**src/rtl/mips_pkg.sv**
```systemverilog
// Shared definitions for the MIPS pipeline.
// Holds the default datapath widths, the named bit positions inside the
// decoded control bundle, and the hard-wired zero register specifier.
package mips_pkg;

  // Default datapath widths
  localparam int unsigned DATA_W = 32;
  localparam int unsigned REG_AW = 5;
  localparam int unsigned CTRL_W = 9;
  localparam int unsigned CNT_W  = 16;

  // Control bundle bit positions
  localparam int unsigned CTRL_REGWRITE  = 8;
  localparam int unsigned CTRL_MEMTOREG  = 7;
  localparam int unsigned CTRL_MEMREAD   = 6;
  localparam int unsigned CTRL_MEMWRITE  = 5;
  localparam int unsigned CTRL_BRANCH    = 4;
  localparam int unsigned CTRL_ALUSRC    = 3;
  localparam int unsigned CTRL_REGDST    = 2;
  localparam int unsigned CTRL_ALUOP_LSB = 0;
  localparam int unsigned CTRL_ALUOP_W   = 2;

  // $0 is hard-wired to zero, so it never carries a real dependency
  localparam logic [REG_AW-1:0] REG_ZERO = REG_AW'(0);

endpackage : mips_pkg

```
**src/rtl/id_ex_register_if.sv**
```systemverilog
// ID/EX stage boundary bundle.
// master : the decode side (drives id_* operands/specifiers/control and Flush,
//          observes the ex_* copies, Stall and the event counters)
// slave  : the ID/EX register itself
interface id_ex_register_if #(
  parameter int unsigned DATA_W = mips_pkg::DATA_W,
  parameter int unsigned REG_AW = mips_pkg::REG_AW,
  parameter int unsigned CTRL_W = mips_pkg::CTRL_W,
  parameter int unsigned CNT_W  = mips_pkg::CNT_W
) ();

  // Decode-stage side
  logic [DATA_W-1:0] id_PCplus4;
  logic [DATA_W-1:0] id_Readdata1;
  logic [DATA_W-1:0] id_Readdata2;
  logic [DATA_W-1:0] id_ReaddataExtra;
  logic [DATA_W-1:0] id_Imm;
  logic [REG_AW-1:0] id_Rs;
  logic [REG_AW-1:0] id_Rt;
  logic [REG_AW-1:0] id_Rd;
  logic [CTRL_W-1:0] id_Ctrl;
  logic              Flush;

  // Execute-stage side
  logic [DATA_W-1:0] ex_PCplus4;
  logic [DATA_W-1:0] ex_Data1;
  logic [DATA_W-1:0] ex_Data2;
  logic [DATA_W-1:0] ex_DataExtra;
  logic [DATA_W-1:0] ex_Imm;
  logic [REG_AW-1:0] ex_Rs;
  logic [REG_AW-1:0] ex_Rt;
  logic [REG_AW-1:0] ex_Rd;
  logic [CTRL_W-1:0] ex_Ctrl;

  // Hazard and debug
  logic              Stall;
  logic [CNT_W-1:0]  StallCount;
  logic [CNT_W-1:0]  FlushCount;

  modport master (
    output id_PCplus4, id_Readdata1, id_Readdata2, id_ReaddataExtra, id_Imm,
    output id_Rs, id_Rt, id_Rd, id_Ctrl, Flush,
    input  ex_PCplus4, ex_Data1, ex_Data2, ex_DataExtra, ex_Imm,
    input  ex_Rs, ex_Rt, ex_Rd, ex_Ctrl,
    input  Stall, StallCount, FlushCount
  );

  modport slave (
    input  id_PCplus4, id_Readdata1, id_Readdata2, id_ReaddataExtra, id_Imm,
    input  id_Rs, id_Rt, id_Rd, id_Ctrl, Flush,
    output ex_PCplus4, ex_Data1, ex_Data2, ex_DataExtra, ex_Imm,
    output ex_Rs, ex_Rt, ex_Rd, ex_Ctrl,
    output Stall, StallCount, FlushCount
  );

endinterface : id_ex_register_if

```
**src/rtl/id_ex_register_hazard_detect.sv**
```systemverilog
// Load-use hazard detector.
// A load sitting in EX whose destination (rt) is a source of the instruction
// in ID cannot be satisfied by forwarding, so one bubble is required.
// Ports:
//   ex_memread : MemRead bit of the instruction currently in EX
//   ex_rt      : destination specifier of the EX load
//   id_rs/id_rt: source specifiers of the ID instruction
//   flush      : ID instruction is wrong-path; suppresses the stall request
//   hazard_c   : raw load-use condition (combinational)
//   stall_c    : hold PC and IF/ID this cycle (combinational)
module hazard_detect
  import mips_pkg::*;
#(
  parameter int unsigned REG_AW = mips_pkg::REG_AW
) (
  input  logic              ex_memread,
  input  logic [REG_AW-1:0] ex_rt,
  input  logic [REG_AW-1:0] id_rs,
  input  logic [REG_AW-1:0] id_rt,
  input  logic              flush,
  output logic              hazard_c,
  output logic              stall_c
);

  logic dest_nonzero;
  logic src_match;

  // A load into $0 produces nothing to wait for
  assign dest_nonzero = (ex_rt != REG_AW'(REG_ZERO));
  assign src_match    = (ex_rt == id_rs) || (ex_rt == id_rt);

  assign hazard_c = ex_memread && dest_nonzero && src_match;

  // A wrong-path instruction is about to be squashed, holding it is pointless
  assign stall_c  = hazard_c && !flush;

endmodule : hazard_detect

```
**src/rtl/id_ex_register.sv**
```systemverilog
// ID/EX pipeline register of the 5-stage MIPS core.
// Captures operands, immediate, specifiers, PC+4 and control from decode on
// every rising clock edge, replacing them with an all-zero bubble when the ID
// instruction is flushed (branch taken) or must wait on a load in EX.
// Ports:
//   clock   : pipeline clock, rising edge active
//   reset_n : asynchronous active-low reset, clears every ex_* field and counter
//   bus     : ID/EX bundle (slave side) -- id_* in, Flush in, ex_* out,
//             Stall out (combinational), StallCount/FlushCount out (saturating)
module id_ex_register
  import mips_pkg::*;
#(
  parameter int unsigned DATA_W = mips_pkg::DATA_W,
  parameter int unsigned REG_AW = mips_pkg::REG_AW,
  parameter int unsigned CTRL_W = mips_pkg::CTRL_W,
  parameter int unsigned CNT_W  = mips_pkg::CNT_W
) (
  input  logic             clock,
  input  logic             reset_n,
  id_ex_register_if.slave  bus
);

  logic [DATA_W-1:0] ex_pcplus4_q;
  logic [DATA_W-1:0] ex_data1_q;
  logic [DATA_W-1:0] ex_data2_q;
  logic [DATA_W-1:0] ex_dataextra_q;
  logic [DATA_W-1:0] ex_imm_q;
  logic [REG_AW-1:0] ex_rs_q;
  logic [REG_AW-1:0] ex_rt_q;
  logic [REG_AW-1:0] ex_rd_q;
  logic [CTRL_W-1:0] ex_ctrl_q;
  logic [CNT_W-1:0]  stall_cnt_q;
  logic [CNT_W-1:0]  flush_cnt_q;

  logic hazard_c;
  logic stall_c;
  logic bubble_c;

  // Load-use detection against the instruction currently held in EX
  hazard_detect #(
    .REG_AW (REG_AW)
  ) u_hazard_detect (
    .ex_memread (ex_ctrl_q[CTRL_MEMREAD]),
    .ex_rt      (ex_rt_q),
    .id_rs      (bus.id_Rs),
    .id_rt      (bus.id_Rt),
    .flush      (bus.Flush),
    .hazard_c   (hazard_c),
    .stall_c    (stall_c)
  );

  // Either reason squashes the whole EX payload to zero
  assign bubble_c = bus.Flush || hazard_c;

  // Pipeline payload: bubble is all-zero, never hold-previous
  always_ff @(posedge clock or negedge reset_n) begin
    if (!reset_n) begin
      ex_pcplus4_q   <= '0;
      ex_data1_q     <= '0;
      ex_data2_q     <= '0;
      ex_dataextra_q <= '0;
      ex_imm_q       <= '0;
      ex_rs_q        <= '0;
      ex_rt_q        <= '0;
      ex_rd_q        <= '0;
      ex_ctrl_q      <= '0;
    end else if (bubble_c) begin
      ex_pcplus4_q   <= '0;
      ex_data1_q     <= '0;
      ex_data2_q     <= '0;
      ex_dataextra_q <= '0;
      ex_imm_q       <= '0;
      ex_rs_q        <= '0;
      ex_rt_q        <= '0;
      ex_rd_q        <= '0;
      ex_ctrl_q      <= '0;
    end else begin
      ex_pcplus4_q   <= bus.id_PCplus4;
      ex_data1_q     <= bus.id_Readdata1;
      ex_data2_q     <= bus.id_Readdata2;
      ex_dataextra_q <= bus.id_ReaddataExtra;
      ex_imm_q       <= bus.id_Imm;
      ex_rs_q        <= bus.id_Rs;
      ex_rt_q        <= bus.id_Rt;
      ex_rd_q        <= bus.id_Rd;
      ex_ctrl_q      <= bus.id_Ctrl;
    end
  end

  // Flush bubbles; a flush takes precedence so it is never also a stall
  always_ff @(posedge clock or negedge reset_n) begin
    if (!reset_n) begin
      flush_cnt_q <= '0;
    end else if (bus.Flush && (flush_cnt_q != '1)) begin
      flush_cnt_q <= flush_cnt_q + CNT_W'(1);
    end
  end

  // Load-use bubbles, counted only when not overridden by a flush
  always_ff @(posedge clock or negedge reset_n) begin
    if (!reset_n) begin
      stall_cnt_q <= '0;
    end else if (!bus.Flush && hazard_c && (stall_cnt_q != '1)) begin
      stall_cnt_q <= stall_cnt_q + CNT_W'(1);
    end
  end

  assign bus.ex_PCplus4   = ex_pcplus4_q;
  assign bus.ex_Data1     = ex_data1_q;
  assign bus.ex_Data2     = ex_data2_q;
  assign bus.ex_DataExtra = ex_dataextra_q;
  assign bus.ex_Imm       = ex_imm_q;
  assign bus.ex_Rs        = ex_rs_q;
  assign bus.ex_Rt        = ex_rt_q;
  assign bus.ex_Rd        = ex_rd_q;
  assign bus.ex_Ctrl      = ex_ctrl_q;
  assign bus.Stall        = stall_c;
  assign bus.StallCount   = stall_cnt_q;
  assign bus.FlushCount   = flush_cnt_q;

endmodule : id_ex_register

```
**src/flat_wrapper.sv**
```systemverilog
// flat-port wrapper written by rule: the top's interface ports become plain ports
module id_ex_register_flat import mips_pkg::*;
#(
  parameter int unsigned DATA_W = mips_pkg::DATA_W,
  parameter int unsigned REG_AW = mips_pkg::REG_AW,
  parameter int unsigned CTRL_W = mips_pkg::CTRL_W,
  parameter int unsigned CNT_W  = mips_pkg::CNT_W
)
  (clock, reset_n, bus_id_PCplus4, bus_id_Readdata1, bus_id_Readdata2, bus_id_ReaddataExtra, bus_id_Imm, bus_id_Rs, bus_id_Rt, bus_id_Rd, bus_id_Ctrl, bus_Flush, bus_ex_PCplus4, bus_ex_Data1, bus_ex_Data2, bus_ex_DataExtra, bus_ex_Imm, bus_ex_Rs, bus_ex_Rt, bus_ex_Rd, bus_ex_Ctrl, bus_Stall, bus_StallCount, bus_FlushCount);
  id_ex_register_if #(.DATA_W(DATA_W), .REG_AW(REG_AW), .CTRL_W(CTRL_W), .CNT_W(CNT_W)) bus_i ();
  input  logic clock;
  input  logic reset_n;
  input wire logic [$bits(bus_i.id_PCplus4)-1:0] bus_id_PCplus4;
  input wire logic [$bits(bus_i.id_Readdata1)-1:0] bus_id_Readdata1;
  input wire logic [$bits(bus_i.id_Readdata2)-1:0] bus_id_Readdata2;
  input wire logic [$bits(bus_i.id_ReaddataExtra)-1:0] bus_id_ReaddataExtra;
  input wire logic [$bits(bus_i.id_Imm)-1:0] bus_id_Imm;
  input wire logic [$bits(bus_i.id_Rs)-1:0] bus_id_Rs;
  input wire logic [$bits(bus_i.id_Rt)-1:0] bus_id_Rt;
  input wire logic [$bits(bus_i.id_Rd)-1:0] bus_id_Rd;
  input wire logic [$bits(bus_i.id_Ctrl)-1:0] bus_id_Ctrl;
  input wire logic [$bits(bus_i.Flush)-1:0] bus_Flush;
  output wire logic [$bits(bus_i.ex_PCplus4)-1:0] bus_ex_PCplus4;
  output wire logic [$bits(bus_i.ex_Data1)-1:0] bus_ex_Data1;
  output wire logic [$bits(bus_i.ex_Data2)-1:0] bus_ex_Data2;
  output wire logic [$bits(bus_i.ex_DataExtra)-1:0] bus_ex_DataExtra;
  output wire logic [$bits(bus_i.ex_Imm)-1:0] bus_ex_Imm;
  output wire logic [$bits(bus_i.ex_Rs)-1:0] bus_ex_Rs;
  output wire logic [$bits(bus_i.ex_Rt)-1:0] bus_ex_Rt;
  output wire logic [$bits(bus_i.ex_Rd)-1:0] bus_ex_Rd;
  output wire logic [$bits(bus_i.ex_Ctrl)-1:0] bus_ex_Ctrl;
  output wire logic [$bits(bus_i.Stall)-1:0] bus_Stall;
  output wire logic [$bits(bus_i.StallCount)-1:0] bus_StallCount;
  output wire logic [$bits(bus_i.FlushCount)-1:0] bus_FlushCount;
  assign bus_i.id_PCplus4 = bus_id_PCplus4;
  assign bus_i.id_Readdata1 = bus_id_Readdata1;
  assign bus_i.id_Readdata2 = bus_id_Readdata2;
  assign bus_i.id_ReaddataExtra = bus_id_ReaddataExtra;
  assign bus_i.id_Imm = bus_id_Imm;
  assign bus_i.id_Rs = bus_id_Rs;
  assign bus_i.id_Rt = bus_id_Rt;
  assign bus_i.id_Rd = bus_id_Rd;
  assign bus_i.id_Ctrl = bus_id_Ctrl;
  assign bus_i.Flush = bus_Flush;
  assign bus_ex_PCplus4 = bus_i.ex_PCplus4;
  assign bus_ex_Data1 = bus_i.ex_Data1;
  assign bus_ex_Data2 = bus_i.ex_Data2;
  assign bus_ex_DataExtra = bus_i.ex_DataExtra;
  assign bus_ex_Imm = bus_i.ex_Imm;
  assign bus_ex_Rs = bus_i.ex_Rs;
  assign bus_ex_Rt = bus_i.ex_Rt;
  assign bus_ex_Rd = bus_i.ex_Rd;
  assign bus_ex_Ctrl = bus_i.ex_Ctrl;
  assign bus_Stall = bus_i.Stall;
  assign bus_StallCount = bus_i.StallCount;
  assign bus_FlushCount = bus_i.FlushCount;
  id_ex_register #(.DATA_W(DATA_W), .REG_AW(REG_AW), .CTRL_W(CTRL_W), .CNT_W(CNT_W)) u_core (.clock(clock), .reset_n(reset_n), .bus(bus_i));
endmodule
```
**config.mk**
```make
export PLATFORM = asap7
export DESIGN_NAME = id_ex_register_flat
export DESIGN_NICKNAME = d
export VERILOG_FILES = /design/src/rtl/mips_pkg.sv /design/src/rtl/id_ex_register_if.sv /design/src/rtl/id_ex_register_hazard_detect.sv /design/src/rtl/id_ex_register.sv /design/src/flat_wrapper.sv
export SDC_FILE = /design/constraint.sdc
export NUM_CORES = 1
export LEC_CHECK = 0
export ABC_AREA = 1
export BUFFER_PORTS_ARGS = -buffer_cell BUFx4_ASAP7_75t_R
export CORE_MARGIN = 3
export CORE_UTILIZATION = 50
export CORNER = TC
export CTS_CLUSTER_DIAMETER = 8
export DETAILED_ROUTE_END_ITERATION = 8
export GPL_TIMING_DRIVEN = 0
export PLACE_DENSITY = 0.84
export RECOVER_POWER = 25
export SLEW_MARGIN = 5
export SYNTH_ARGS = -nofsm -noshare
export SYNTH_HDL_FRONTEND = slang
export SYNTH_HIERARCHICAL = 1
export SYNTH_MINIMUM_KEEP_SIZE = 0
export SYNTH_SLANG_ARGS = --single-unit
```
**constraint.sdc**
```tcl
# times in ps, capacitances in fF
create_clock -name clock -period 480 [get_ports clock]
set_input_delay 48 -clock clock [delete_from_list [all_inputs] [get_ports clock]]
set_output_delay 48 -clock clock [all_outputs]
set_load 10 [all_outputs]
```
* Word-level counts from Yosys, hierarchy flattened *
Index checks and enable logic that the tools add are counted.

cells by class
  add/subtract/negate cells = 2
  eq/ne operators = 4
  mux-type cells = 9
  reduce and logical (&&, ||, !) cells = 9

operators with widths
  cell                                                              number
  32-bit two-way mux                                                5
  16-bit by 1-bit adder with 16-bit output (second input constant)  2
  16-bit inequality test (second input constant)                    2
  5-bit two-way mux                                                 3
  5-bit == test                                                     2
  9-bit two-way mux                                                 1
  1-bit logical AND                                                 5
  5-bit nonzero test                                                1
  1-bit logical OR                                                  2
  1-bit logical NOT                                                 1

storage, ports and cells
  bits in registers = 216
  input port bits = 187
  output and inout port bits = 217

* Depth between registers and ports, before layout *
Gate-level depths: netlist of the first run.

  depth after elaboration = 5
  gate-level depth with buffers = 12

* Cells and area by module *
The synthesis of the first run kept the hierarchy.

modules (own cells, without submodules)
  module          times used  cells each  area an instance (um^2)  seq. area each (um^2)
  id_ex_register  1           826         128.756                  81.881
  hazard_detect   1           23          3.106                    0.000

* Worst setup path after synthesis of the first run *
Ideal clock, no wire load.

  path kind = register to register
  start = register u_core.ex_rt_q[3] (netlist: u_core/bus.ex_Rt[3])
  end = register u_core.stall_cnt_q[9] (netlist: u_core/bus.StallCount[9])
  library setup time = 23.6 ps
  data arrival time = 345.5 ps
  required time = 456.4 ps
  path slack = 111.0 ps
  cell stages (with the launch flop) = 13
  buffers on the path = 1
  clock period less this slack = 369.0 ps
  cell sequence = DFFASRHQNx1 -> INVx1 -> XNOR2x1 -> NAND2x1 -> NOR3x1 -> OAI21x1 -> INVx2 -> AND2x2 -> INVx1 -> AOI21x1 -> BUFx6f -> OAI21x1 -> NAND2x2

on the way
  longest elaborated chain between the ends = 5

RTL lines
  item                                                          line                                                                    text
  start, declared                                               id_ex_register.sv:29                                                    logic [REG_AW-1:0] ex_rt_q;
  start signal, assigned                                        id_ex_register.sv:84                                                    ex_rt_q <= bus.id_Rt;
  5-bit == test / 5-bit nonzero test (equally long branches)    id_ex_register_hazard_detect.sv:30, id_ex_register_hazard_detect.sv:29
  1-bit logical OR / 1-bit logical AND (equally long branches)  id_ex_register_hazard_detect.sv:30, id_ex_register_hazard_detect.sv:32
  1-bit logical AND (*)                                         id_ex_register_hazard_detect.sv:32                                      assign hazard_c = ex_memread && dest_nonzero && src_match;
  via u_core.hazard_c                                           id_ex_register.sv:35                                                    logic hazard_c;
  1-bit logical AND (*) (2 in series)                           id_ex_register.sv:103                                                   end else if (!bus.Flush && hazard_c && (stall_cnt_q != '1)) begin
  end signal, assigned                                          id_ex_register.sv:104                                                   stall_cnt_q <= stall_cnt_q + CNT_W'(1);
  end, declared                                                 id_ex_register.sv:32                                                    logic [CNT_W-1:0] stall_cnt_q;

The timed path passes the listed nets; every way through them passes the cells marked *.
A chain may end at the register's enable or synchronous reset.

* Worst setup path after layout of the first run *
  start = register u_core.ex_rt_q[4] (netlist: u_core/bus.ex_Rt[4])
  end = output port bus_Stall

on the way
  longest elaborated chain between the ends = 4

RTL lines
  item                                                          line                                                                    text
  5-bit == test / 5-bit nonzero test (equally long branches)    id_ex_register_hazard_detect.sv:30, id_ex_register_hazard_detect.sv:29
  1-bit logical OR / 1-bit logical AND (equally long branches)  id_ex_register_hazard_detect.sv:30, id_ex_register_hazard_detect.sv:32
  1-bit logical AND (*)                                         id_ex_register_hazard_detect.sv:32
  1-bit logical AND (*)                                         id_ex_register_hazard_detect.sv:35                                      assign stall_c = hazard_c && !flush;
  end, declared                                                 flat_wrapper.sv:32                                                      output wire logic [$bits(bus_i.Stall)-1:0] bus_Stall;

Every way passes the cells marked *; elsewhere a longest branch is shown, timed or not.

==> results of run 1 <==
==> how the worst min path moves through the flow <==
stage                                   start                     endpoint  cells past startpoint
floorplan                             reset_n     u_core/bus.FlushCount[0]                      0
global placement    u_core/bus.StallCount[15]    u_core/bus.StallCount[15]                      1
detailed placement                    reset_n  u_core/bus.ex_DataExtra[30]                      1
CTS                              bus_id_Rd[1]          u_core/bus.ex_Rd[1]                      2
global route             bus_id_Readdata2[12]      u_core/bus.ex_Data2[12]                      4
finish                    bus_id_Readdata2[2]       u_core/bus.ex_Data2[2]                      4
==> final cells by class <==
| cell class | instances | share of cell area [%] |
|---|---|---|
| repair buffers | 777 | 31.2 |
| multi-input cells | 376 | 17.3 |
| flip-flops and latches | 216 | 37.3 |
| inverters | 233 | 4.69 |
| well taps | 118 | 1.57 |
| plain buffers | 23 | 0.831 |
| clock inverters | 1 | 0.0332 |
| tie cells | 216 | 4.31 |
| clock buffers | 42 | 2.80 |
==> cells in the final DEF, fill, tap and decap left out, drive strengths merged <==
master,count
BUF,842
INV,234
DFFASRHQN,216
TIEHI,216
AND2,187
NAND2,55
NOR2,51
XOR2,23
OAI21,18
XNOR2,9
AOI21,8
NOR3,8
NAND3,7
AND3,3
AO21,3
OA21,2
OR4,1
OR3,1
==> power breakdown <==
group	total, mW	internal [mW]	switching (mW)
logic	0.520	0.208	0.312
registers	0.462	0.428	0.0342
clock network	0.428	0.236	0.191
total	1.41	0.873	0.537
==> state kept, by name, summed over array words and instances (netlist names) <==
register / cells
u_core/bus.ex_Data1: 32
u_core/bus.ex_Imm: 32
u_core/bus.ex_Ctrl: 9
u_core/bus.ex_Data2: 32
u_core/bus.ex_Rt: 5
u_core/bus.ex_Rd: 5
u_core/bus.ex_DataExtra: 32
u_core/bus.ex_PCplus4: 32
u_core/bus.FlushCount: 16
u_core/bus.StallCount: 16
u_core/bus.ex_Rs: 5
==> metal layers <==
layer / global-route usage (%) / part of all wire [%] / vias to the layer above
M7: 0 / 0 / -
M6: 0 / 0 / 0
M5: 6.78 / 9.9 / 0
M4: 8.97 / 18 / 328
M3: 24.7 / 48 / 1241
M2: 18.5 / 24 / 6318
M1: - / - / 4168
==> cells in the mapped netlist (all sizes together) <==
cell       number  area [µm²]
NOR3            8        1.28
OR3             1      0.0875
AND2          187        16.4
BUF            23        1.82
AO21            3       0.262
NAND2          55        5.04
XOR2           23        3.69
NAND3           7        1.12
INV           233        10.3
OAI21          18        2.10
AOI21           8       0.933
AND3            3       0.262
OR4             1       0.102
XNOR2           9        1.57
TIEHI           1      0.0437
DFFASRHQN     216        81.9
OA21            2       0.204
NOR2           51        4.75
==> cell families (layout without fill, tap and decap cells) <==
kind of cell	Yosys count	count (layout)	share of synthesized area, %
and+or+nand+nor	313	313	22.0
buffers and inverters	256	1076	9.18
DFF	216	216	62.1
xor gates and xnor gates	32	32	3.99
AOI/OAI and AO/OA	31	31	2.65
other	1	216	0.0332
==> through the flow <==
| stage | utilization [%] | hold WS (ps) | area [µm²] |
|---|---|---|---|
| 2_1_floorplan | - | 26.8 | 141 |
| 3_3_place_gp | 72.0 | 60.9 | 186 |
| 3_5_place_dp | 72.4 | 59.0 | 187 |
| 4_1_cts | 84.1 | -23.5 | 217 |
| 5_1_grt | 85.0 | 5.27 | 219 |
| 6_report | 85.0 | 8.88 | 219 |
==> critical path: stages (launching register included) <==
cell	delay (ps)
DFFASRHQNx1	56
INVx1	25
XNOR2x1	31
NAND3x1	23
NOR2x1	15
OAI21x1	25
NOR2x2	13
BUFx4	36
==> repair_timing <==
action                                 in CTS  in global routing
setup buffers                               0                  0
endpoints found under the hold margin     255                 22
hold buffers                              328                 44
==> summary.md, run 1 <==
| Metric | Value |
|---|---|
| Status | `complete, but fails checks` |
| Failing checks | `slew limit` |
| Num CTS Buffers | `26` |
| Worst slack, placed | `141 ps` |
| Clock slew at reported path FFs | `18 ps` |
| Ports | `404` |
| Placed cell count | `1587` |
| Core area | `258 µm²` |
| Post-Syn Area | `132 µm²` |
| Design Power | `1.41 mW` |
| Starting Density | `51.1%` |
| Reg2reg start | `u_core/bus.ex_Rt[4]` |
| Row cnt | `59` |
| Ys Warns | `34` |
| Reg-to-Reg End | `u_core/bus.ex_Data1[27]` |
| Routed wl M3 | `2.66 mm` |
| Root Driver | `BUFx4` |
| Period utilization | `78.9%` |
| Required time of the critical path | `432 ps` |
| Antenna-violating nets left | `0` |
| First-pass GRT wire length | `7.25 mm` |
| Fmax | `2640 MHz` |
| Syn avg cell area | `0.155 µm²` |
| Seq/Total Area, Yosys | `62.1%` |
| CTS Buffer Depth | `3` |
| Final setup vio count | `0` |
| Clock latency on the worst-skew pair | `101 ps` |
| Vias in the first global route | `11400` |
| Period minus WS final | `379 ps` |
| FF-to-FF path depth | `10` |
| Number of fillers in the final layout | `881` |
| Hold Violations, Final | `0` |
| #FFs+latches synth | `216` |
| Pre-antenna DRT Iters | `4` |
| Register area | `81.9 µm²` |
| DP HPWL | `3.43 mm` |
| Post-Synthesis Cells | `849` |
| Arrival @ worst endpoint | `331 ps` |
| Port bufs | `403` |
| Total die area | `495 µm²` |
| Final Non-Filler Cells | `2002` |
| Gpl congestion | `0.567` |
| Worst slew pin tran | `370 ps` |
| Residual DRC | `0` |
| Launch point of the critical path | `u_core/bus.ex_Rt[4]` |
| RSZ-0062 raised after global routing | `false` |
| Slack of the critical path | `101 ps` |
| M2 WL | `1.30 mm` |
| Worst hold path class | `primary input to flop` |
| Max FO, Critical Path | `4` |
| Synthesis-to-layout area growth | `66.3%` |
| Vias | `12100` |
| Slew Limit Fails | `211` |
| Slew headroom | `-15.5%` |
| Post-detailed-route wirelength per cell | `2.75 µm` |
| Crit Path Class | `flop to primary output` |
| Detailed Route Iter0 Violations | `231` |
| Yosys cell types | `24` |
| Die H | `22.2 µm` |
| Clock Sinks | `216` |
| Routed vias/inst | `6.02` |
| ANT cells | `0` |
| # nets final | `2056` |
| Worst setup path endpoint | `bus_Stall` |
| CTS tree | `done` |
| Share of cells above drive strength 1 | `56.7%` |
| Total GRT Usage | `12.0%` |
| Worst vdd ir | `5320 µV` |
| DR WL M4 | `999 µm` |
| CP endpoint kind | `primary output` |
| Leakage power | `169 nW` |
| Max Cap Viol | `0` |
| Footprint of the multi-input gates | `37.8 µm²` |
| Setup tns final | `0 ps` |
| Final Skew | `9.09 ps` |
| Pwr Density | `6430 nW/µm²` |
| Die W | `22.2 µm` |
| Worst Setup Start Kind | `flop` |
| GRT overflow | `0` |
| Flop-to-flop setup slack | `121 ps` |
| Routed WL | `5.51 mm` |
| Largest net degree at the start of global routing | `79` |
| H-Tree Depth | `1` |
No activity file was read; power rests on OpenSTA's default activity.
==> run 2: changes to the inputs <==
Settings changed: ABC_AREA 1 to 0, PLACE_DENSITY 0.84 to 0.85.
Clock period 480 ps to 370 ps, I/O delays scaled along.
==> summary.md, run 2 <==
| Metric | Value |
|---|---|
| Status | `complete, but fails checks` |
| Failing checks | `slew limit, setup timing` |
| Post-Syn Area | `123 µm² (-6.7%)` |
| Primary FF master, synth | `DFFASRHQNx1` |
| Power Internal | `1.19 mW (+36%)` |
| Clock Sinks | `216 (unchanged)` |
| Most common cell after layout, fill and taps aside | `BUFx2` |
| Die W | `21.7 µm (-2.5%)` |
| Max incr delay on CP | `69 ps (+13 ps)` |
| Num CTS Buffers | `26 (unchanged)` |
| Final setup vio count | `51 (+51)` |
| Flop-to-flop setup slack | `-6 ps (-127 ps)` |
| Hold depth | `4 (unchanged)` |
| Asr flop ratio synth | `100% (unchanged)` |
| Setup bufs post-CTS | `0 (unchanged)` |
| Hold Violations, Final | `0 (unchanged)` |
| Port bufs | `403 (unchanged)` |
| Antenna-violating nets left | `0 (unchanged)` |
| Slew Limit Fails | `219 (+3.8%)` |
| Min-Delay Startpoint | `bus_id_ReaddataExtra[25]` |
| H-Tree Depth | `1 (unchanged)` |
| Final Skew | `10.6 ps (+1.48 ps)` |
| Clock latency on the worst-skew pair | `104 ps (+3 ps)` |
| Combinational share of power | `35.3% (-1.6 points)` |
| FF-to-FF path depth | `9 (-1)` |
| Worst Hold End | `u_core/bus.ex_DataExtra[25]` |
| Share of cells above drive strength 1 | `63.6% (+6.9 points)` |
| Max Cap Viol | `0 (unchanged)` |
| Syn avg cell area | `0.162 µm² (+4.2%)` |
| Period utilization | `102%` |
| Post-Synthesis Cells | `760 (-10%)` |
| Placed inst area | `178 µm² (-4.8%)` |
| Most frequent cells in the layout | `BUFx2 (567), BUFx4 (405), INVx1 (216), DFFASRHQNx1 (216), TIEHIx1 (216)` |
| Final core occ | `93.0% (+8.1 points)` |
| Row cnt | `57 (-3.4%)` |
| Worst slack, placed | `22.4 ps (-119 ps)` |
| CTS Buffer Depth | `3 (unchanged)` |
| Synthesis-to-layout area growth | `82.3%` |
| Arrival @ worst endpoint | `455 ps (+125 ps)` |
| CTS tree | `done` |
| Max FO, Critical Path | `10 (+6)` |
| Reg-to-Reg End | `u_core/bus.ex_Data2[5]` |
| Period minus WS final | `376 ps` |
| Core area | `241 µm² (-6.6%)` |
| Area share of the largest cell type after synthesis | `66.6% (+4.5 points)` |
| Clock power share | `33.1% (+2.8 points)` |
| Post-synth top area cell | `DFFASRHQNx1` |
| CP endpoint kind | `flop` |
| Die H | `21.7 µm (-2.5%)` |
| Worst hold path class | `primary input to flop` |
| Detailed Route Iter0 Violations | `462 (+100%)` |
| Register area | `81.9 µm² (unchanged)` |
| Grt peak-use layer | `M3` |
| Sequential share of power | `31.6% (-1.2 points)` |
| Worst slew pin tran | `362 ps (-7.80 ps)` |
| Required time of the critical path | `449 ps (+17 ps)` |
| DP HPWL | `3.31 mm (-3.4%)` |
| M3 GRT Util | `23.8% (-0.89 points)` |
| Slack of the critical path | `-5.97 ps (-107 ps)` |
| Leakage power | `178 nW (+4.9%)` |
| Worst Setup Start Kind | `flop` |
| Seq/Total Area, Yosys | `66.6% (+4.5 points)` |
| Global Route M4 Usage | `11.1% (+2.1 points)` |
| Critical path's slowest cell | `DFFASRHQNx1` |
| Yosys cell types | `25 (+4.2%)` |
| Fin area | `224 µm² (+2.3%)` |
| ANT cells | `0 (unchanged)` |
| Pre-antenna DRT Iters | `4 (unchanged)` |
| Routed vias/inst | `6.58 (+9.3%)` |
| Footprint of the multi-input gates | `29.7 µm² (-22%)` |
| Vias in the first global route | `11100 (-3.1%)` |
| Root Driver | `BUFx4` |
| Vias | `13700 (+14%)` |
| Worst-path cell chain | `INVx2 > XNOR2x2 > AND5x2 > OA211x2 > NOR2x1 > BUFx3 > BUFx3 > AND2x2 > BUFx2` |
| Starting Density | `51.0% (about the same)` |
| Ys Warns | `34 (unchanged)` |
| Clock slew at reported path FFs | `18 ps (about the same)` |
| Fmax | `2660 MHz` |
| Number of fillers in the final layout | `585 (-34%)` |
| #FFs+latches synth | `216 (unchanged)` |
| Largest net degree at the start of global routing | `75 (-5.1%)` |
| Post-detailed-route wirelength per cell | `3.27 µm (+19%)` |
| Total die area | `470 µm² (-4.9%)` |
| Worst vdd ir | `6020 µV (+13%)` |
| Slew headroom | `-13.1% (+2.4 points)` |
| Pwr Density | `8450 nW/µm² (+31%)` |
| Top delay family on crit path | `buffers and inverters` |
| GRT overflow | `0 (unchanged)` |
| Residual DRC | `0 (unchanged)` |
| Switching Fraction | `37.2% (-0.87 points)` |
| Gpl congestion | `0.586 (+3.3%)` |
| Most used cell, CP | `BUFx3` |
| Routed WL | `6.82 mm (+24%)` |
| Total GRT Usage | `12.7% (+0.79 points)` |
| WP buf/inv | `4 (+2)` |
| First-pass GRT wire length | `7.26 mm (+0.11%)` |
| Switch Pwr | `706 µW (+31%)` |
| Reg2reg start | `u_core/bus.ex_Rt[2]` |
| Post-synth top cells | `INVx1 (221), DFFASRHQNx1 (216), AND2x2 (187)` |
| Synth area leaders | `DFFASRHQNx1 (67%), AND2x2 (13%), INVx1 (7.9%), XNOR2x2 (3.4%), BUFx2 (1.4%)` |
| Design Power | `1.90 mW (+34%)` |
| # nets final | `2143 (+4.2%)` |
| Ports | `404 (unchanged)` |
| Crit Path Class | `flop to flop` |
| Most frequent cell after synthesis | `INVx1` |
| M2 Usage GRT | `20.1% (+1.6 points)` |
run 2: layout make-up:
| cell class | instances | area share, % |
|---|---|---|
| tap | 114 | 1.48 |
| buffer | 24 | 0.871 |
| inverter | 221 | 4.34 |
| sequential | 216 | 36.5 |
| multi-input combinational | 298 | 13.2 |
| tie | 216 | 4.21 |
| clock inverter | 2 | 0.0650 |
| timing repair buffer | 953 | 36.2 |
| clock buffer | 44 | 3.08 |
run 2: logic make-up after synthesis:
group           count (synthesis)  synth area share [%]
simple gates                  254                  18.9
buf+inv                       245                  9.29
flops                         216                  66.6
xor+xnor                       29                  3.82
compound gates                 15                  1.39
other cells                     1                0.0356
run 2: worst reg2reg max path, stage by stage (launching register included):
cell         delay (ps)
DFFASRHQNx1          69
INVx2                23
XNOR2x2              41
AND5x2               31
OA211x2              37
NOR2x1               26
BUFx3                40
BUFx3                39
AND2x2               27
BUFx2                20
run 2: power by group through the flow:
stage	clock network (mW)	logic, mW	registers (mW)
2_1_floorplan	0	0.349	0.599
3_3_place_gp	0	0.533	0.604
3_5_place_dp	0	0.541	0.604
4_1_cts	0.593	0.598	0.593
5_1_grt	0.634	0.683	0.602
6_report	0.626	0.669	0.600
run 2: what timing repair did:
action | CTS | global route
hold buffers | 311 | 237
hold endpoints to repair | 258 | 87
endpoints found under the setup margin | 0 | 82
run 2: worst max-delay path by stage:
| stage | from | end | depth (start not counted) | slack, ps |
|---|---|---|---|---|
| floorplan | u_core/bus.ex_Rt[4] | u_core/bus.StallCount[14] | 9 | 10 |
| global placement | u_core/bus.ex_Rt[2] | u_core/bus.StallCount[14] | 9 | 28 |
| detailed placement | u_core/bus.ex_Rt[2] | u_core/bus.StallCount[14] | 9 | 22 |
| CTS | u_core/bus.ex_Rt[2] | u_core/bus.ex_DataExtra[21] | 9 | 14 |
| global route | u_core/bus.ex_Rt[2] | u_core/bus.ex_Imm[15] | 9 | -6 |
| finish | u_core/bus.ex_Rt[2] | u_core/bus.ex_Data2[5] | 9 | -6 |
run 2: metal layers:
| metal | wire length (µm) | up-vias |
|---|---|---|
| M5 | 740 | 10 |
| M2 | 1490 | 6994 |
| M3 | 3100 | 1993 |
| M6 | 13 | 0 |
| M7 | 0 | - |
| M4 | 1480 | 413 |
| M1 | - | 4331 |
run 2: metrics by stage:
stage | TNS, ps | hold WS, ps | instances
detailed placement | 0 | 53.4 | 1494
finish | -112 | 1.29 | 2088
CTS | 0 | -35.0 | 1851
global route | -99.7 | -1.84 | 2088
global placement | 0 | 58.7 | 1492
floorplan | 0 | 15.8 | 975
==> run 3: changes to the inputs <==
Settings changed: PLACE_DENSITY 0.85 to default, PLACE_DENSITY_LB_ADDON from default to 0.12.
==> summary.md, run 3 (synthesized netlist as in run 2, its figures left out) <==
| Metric | Value |
|---|---|
| CTS tree | `done` |
| Max Cap Viol | `0 (unchanged)` |
| CP endpoint kind | `flop` |
| Routed wl M3 | `2.98 mm (-3.8%)` |
| Largest net degree at the start of global routing | `70 (-6.7%)` |
| Ports | `404 (unchanged)` |
| DR WL M4 | `1.14 mm (-23%)` |
| Share of cells above drive strength 1 | `63.5% (about the same)` |
| Critical path's slowest cell | `DFFASRHQNx1` |
| Row cnt | `57 (unchanged)` |
| Num CTS Buffers | `26 (unchanged)` |
| Period minus WS final | `373 ps (-2.61 ps)` |
| Placed cell count | `1495 (+0.067%)` |
| Pre-antenna DRT Iters | `5 (+1)` |
| Vias in the first global route | `10800 (-2.7%)` |
| Routed WL | `6.15 mm (-9.9%)` |
| Fmax | `2680 MHz (+0.70%)` |
| Clock Sinks | `216 (unchanged)` |
| Number of fillers in the final layout | `626 (+7.0%)` |
| Hold Slack | `0.308 ps (-0.982 ps)` |
| Clock slew at reported path FFs | `16 ps (-2 ps)` |
| Core area | `241 µm² (unchanged)` |
| Most frequent cells in the layout | `BUFx2 (588), BUFx4 (405), INVx1 (216), DFFASRHQNx1 (216), TIEHIx1 (216)` |
| Worst hold path class | `primary input to flop` |
| Crit Path Class | `flop to flop` |
| Worst slew pin tran | `372 ps (+10.5 ps)` |
| Vias | `13000 (-5.6%)` |
| Worst Setup Start Kind | `flop` |
| Max FO, Critical Path | `10 (unchanged)` |
| M2 WL | `1.38 mm (-7.3%)` |
| Register area | `81.9 µm² (unchanged)` |
| Hold Violations, Final | `0 (unchanged)` |
| Residual DRC | `0 (unchanged)` |
| Gpl congestion | `0.554 (-5.4%)` |
| Final Non-Filler Cells | `2085 (-0.14%)` |
| # nets final | `2146 (+0.14%)` |
| First-pass GRT wire length | `6.84 mm (-5.8%)` |
| Setup bufs post-CTS | `0 (unchanged)` |
| Total die area | `470 µm² (unchanged)` |
| Slack of the critical path | `-3.36 ps (+2.61 ps)` |
| Antenna-violating nets left | `0 (unchanged)` |
| Die H | `21.7 µm (unchanged)` |
| Root Driver | `BUFx4` |
| GRT overflow | `0 (unchanged)` |
| Worst slack, placed | `26.3 ps (+3.87 ps)` |
| Post-detailed-route wirelength per cell | `2.95 µm (-9.8%)` |
| Post-CTS sizing | `0` |
| Synthesis-to-layout area growth | `81.4%` |
| Required time of the critical path | `448 ps (-2 ps)` |
| Max incr delay on CP | `63 ps (-7 ps)` |
| Final core occ | `92.6% (-0.45 points)` |
| Final Skew | `9.63 ps (-0.932 ps)` |
| Clock latency on the worst-skew pair | `101 ps (-3 ps)` |
| Most used cell, CP | `BUFx2` |
| Hold_buf cts | `309 (-0.64%)` |
| H-Tree Depth | `1 (unchanged)` |
| Routed vias/inst | `6.22 (-5.5%)` |
| Worst vdd ir | `5890 µV (-2.3%)` |
| Status | `complete, but fails checks` |
| Period utilization | `101% (-0.70 points)` |
| Port bufs | `403 (unchanged)` |
| Most common cell after layout, fill and taps aside | `BUFx2` |
| DP HPWL | `3.26 mm (-1.7%)` |
| Failing checks | `slew limit, setup timing` |
| Die W | `21.7 µm (unchanged)` |
| Uppermost routed layer | `M5` |
| Footprint of the multi-input gates | `29.7 µm² (unchanged)` |
| Leakage power | `176 nW (-0.76%)` |
| Arrival @ worst endpoint | `451 ps (-4 ps)` |
| Worst-path cell chain | `INVx2 > XNOR2x2 > AND5x2 > OA211x2 > NOR2x1 > BUFx2 > BUFx2 > AND2x2 > BUFx2` |
| Total GRT Usage | `12.0% (-0.74 points)` |
| Slew headroom | `-16.3% (-3.3 points)` |
| Starting Density | `51.0% (unchanged)` |
| Pwr Density | `7990 nW/µm² (-5.5%)` |
| Final setup vio count | `7 (-86%)` |
| Slew Limit Fails | `70 (-68%)` |
| CTS Buffer Depth | `3 (unchanged)` |
| ANT cells | `0 (unchanged)` |
| Detailed Route Iter0 Violations | `234 (-49%)` |
==> run 3: changes by cell type in the layout (fill, tap and decap cells not counted), sizes merged <==
cell	previous run	this run
BUF	1021	1020
INV	223	221
==> run 3: area by class of cell <==
type,instances,share of cell area (%)
multi-input cells,298,13.3
plain buffers,24,0.791
inverters,221,4.36
tie cells,216,4.23
well taps,114,1.49
repair buffers,956,36.6
clock buffers,40,2.49
flip-flops and latches,216,36.7
==> run 3: worst max-delay path, delay by kind of cell (launching register included) <==
| family | cells | cell delay (ps) |
|---|---|---|
| XOR/XNOR | 1 | 39 |
| buffers and inverters | 4 | 126 |
| AND/OR/NAND/NOR | 3 | 79 |
| AO/OA/AOI/OAI | 1 | 37 |
| flip-flops | 1 | 63 |
==> run 3: metal layers <==
metal	GRT usage [%]	vias up
M7	0	-
M6	0	0
M5	7.91	0
M4	9.91	365
M3	23.9	1605
M2	17.8	6672
M1	-	4330
==> run 3: where the power goes <==
part | leakage (nW) | internal, mW | switching [mW]
sequential | 35.3 | 0.559 | 0.0377
clock | 7.15 | 0.273 | 0.252
combinational | 134 | 0.280 | 0.380
==> run 3: path summary, 6_finish.rpt <==
path	from	endpoint	slack, ps	cells after the start
min in group asynchronous	reset_n	u_core/bus.ex_Imm[12]	51	6
max in group asynchronous	reset_n	u_core/bus.ex_PCplus4[26]	109	7
worst max register to register	u_core/bus.ex_Rt[3]	u_core/bus.ex_Data1[9]	-3	9
worst max-delay path	u_core/bus.ex_Rt[3]	u_core/bus.ex_Data1[9]	-3	9
worst min-delay path	bus_id_Readdata1[8]	u_core/bus.ex_Data1[8]	0.3	4
worst min register to register	u_core/bus.FlushCount[15]	u_core/bus.FlushCount[15]	61	1
==> run 3: metrics by stage <==
stage | setup TNS, ps | instance area [µm²] | total power, mW
6_report | -8.46 | 223 | 1.78
5_1_grt | -242 | 223 | 1.82
2_1_floorplan | 0 | 133 | 0.948
3_3_place_gp | 0 | 177 | 1.14
4_1_cts | 0 | 206 | 1.69
3_5_place_dp | 0 | 178 | 1.15
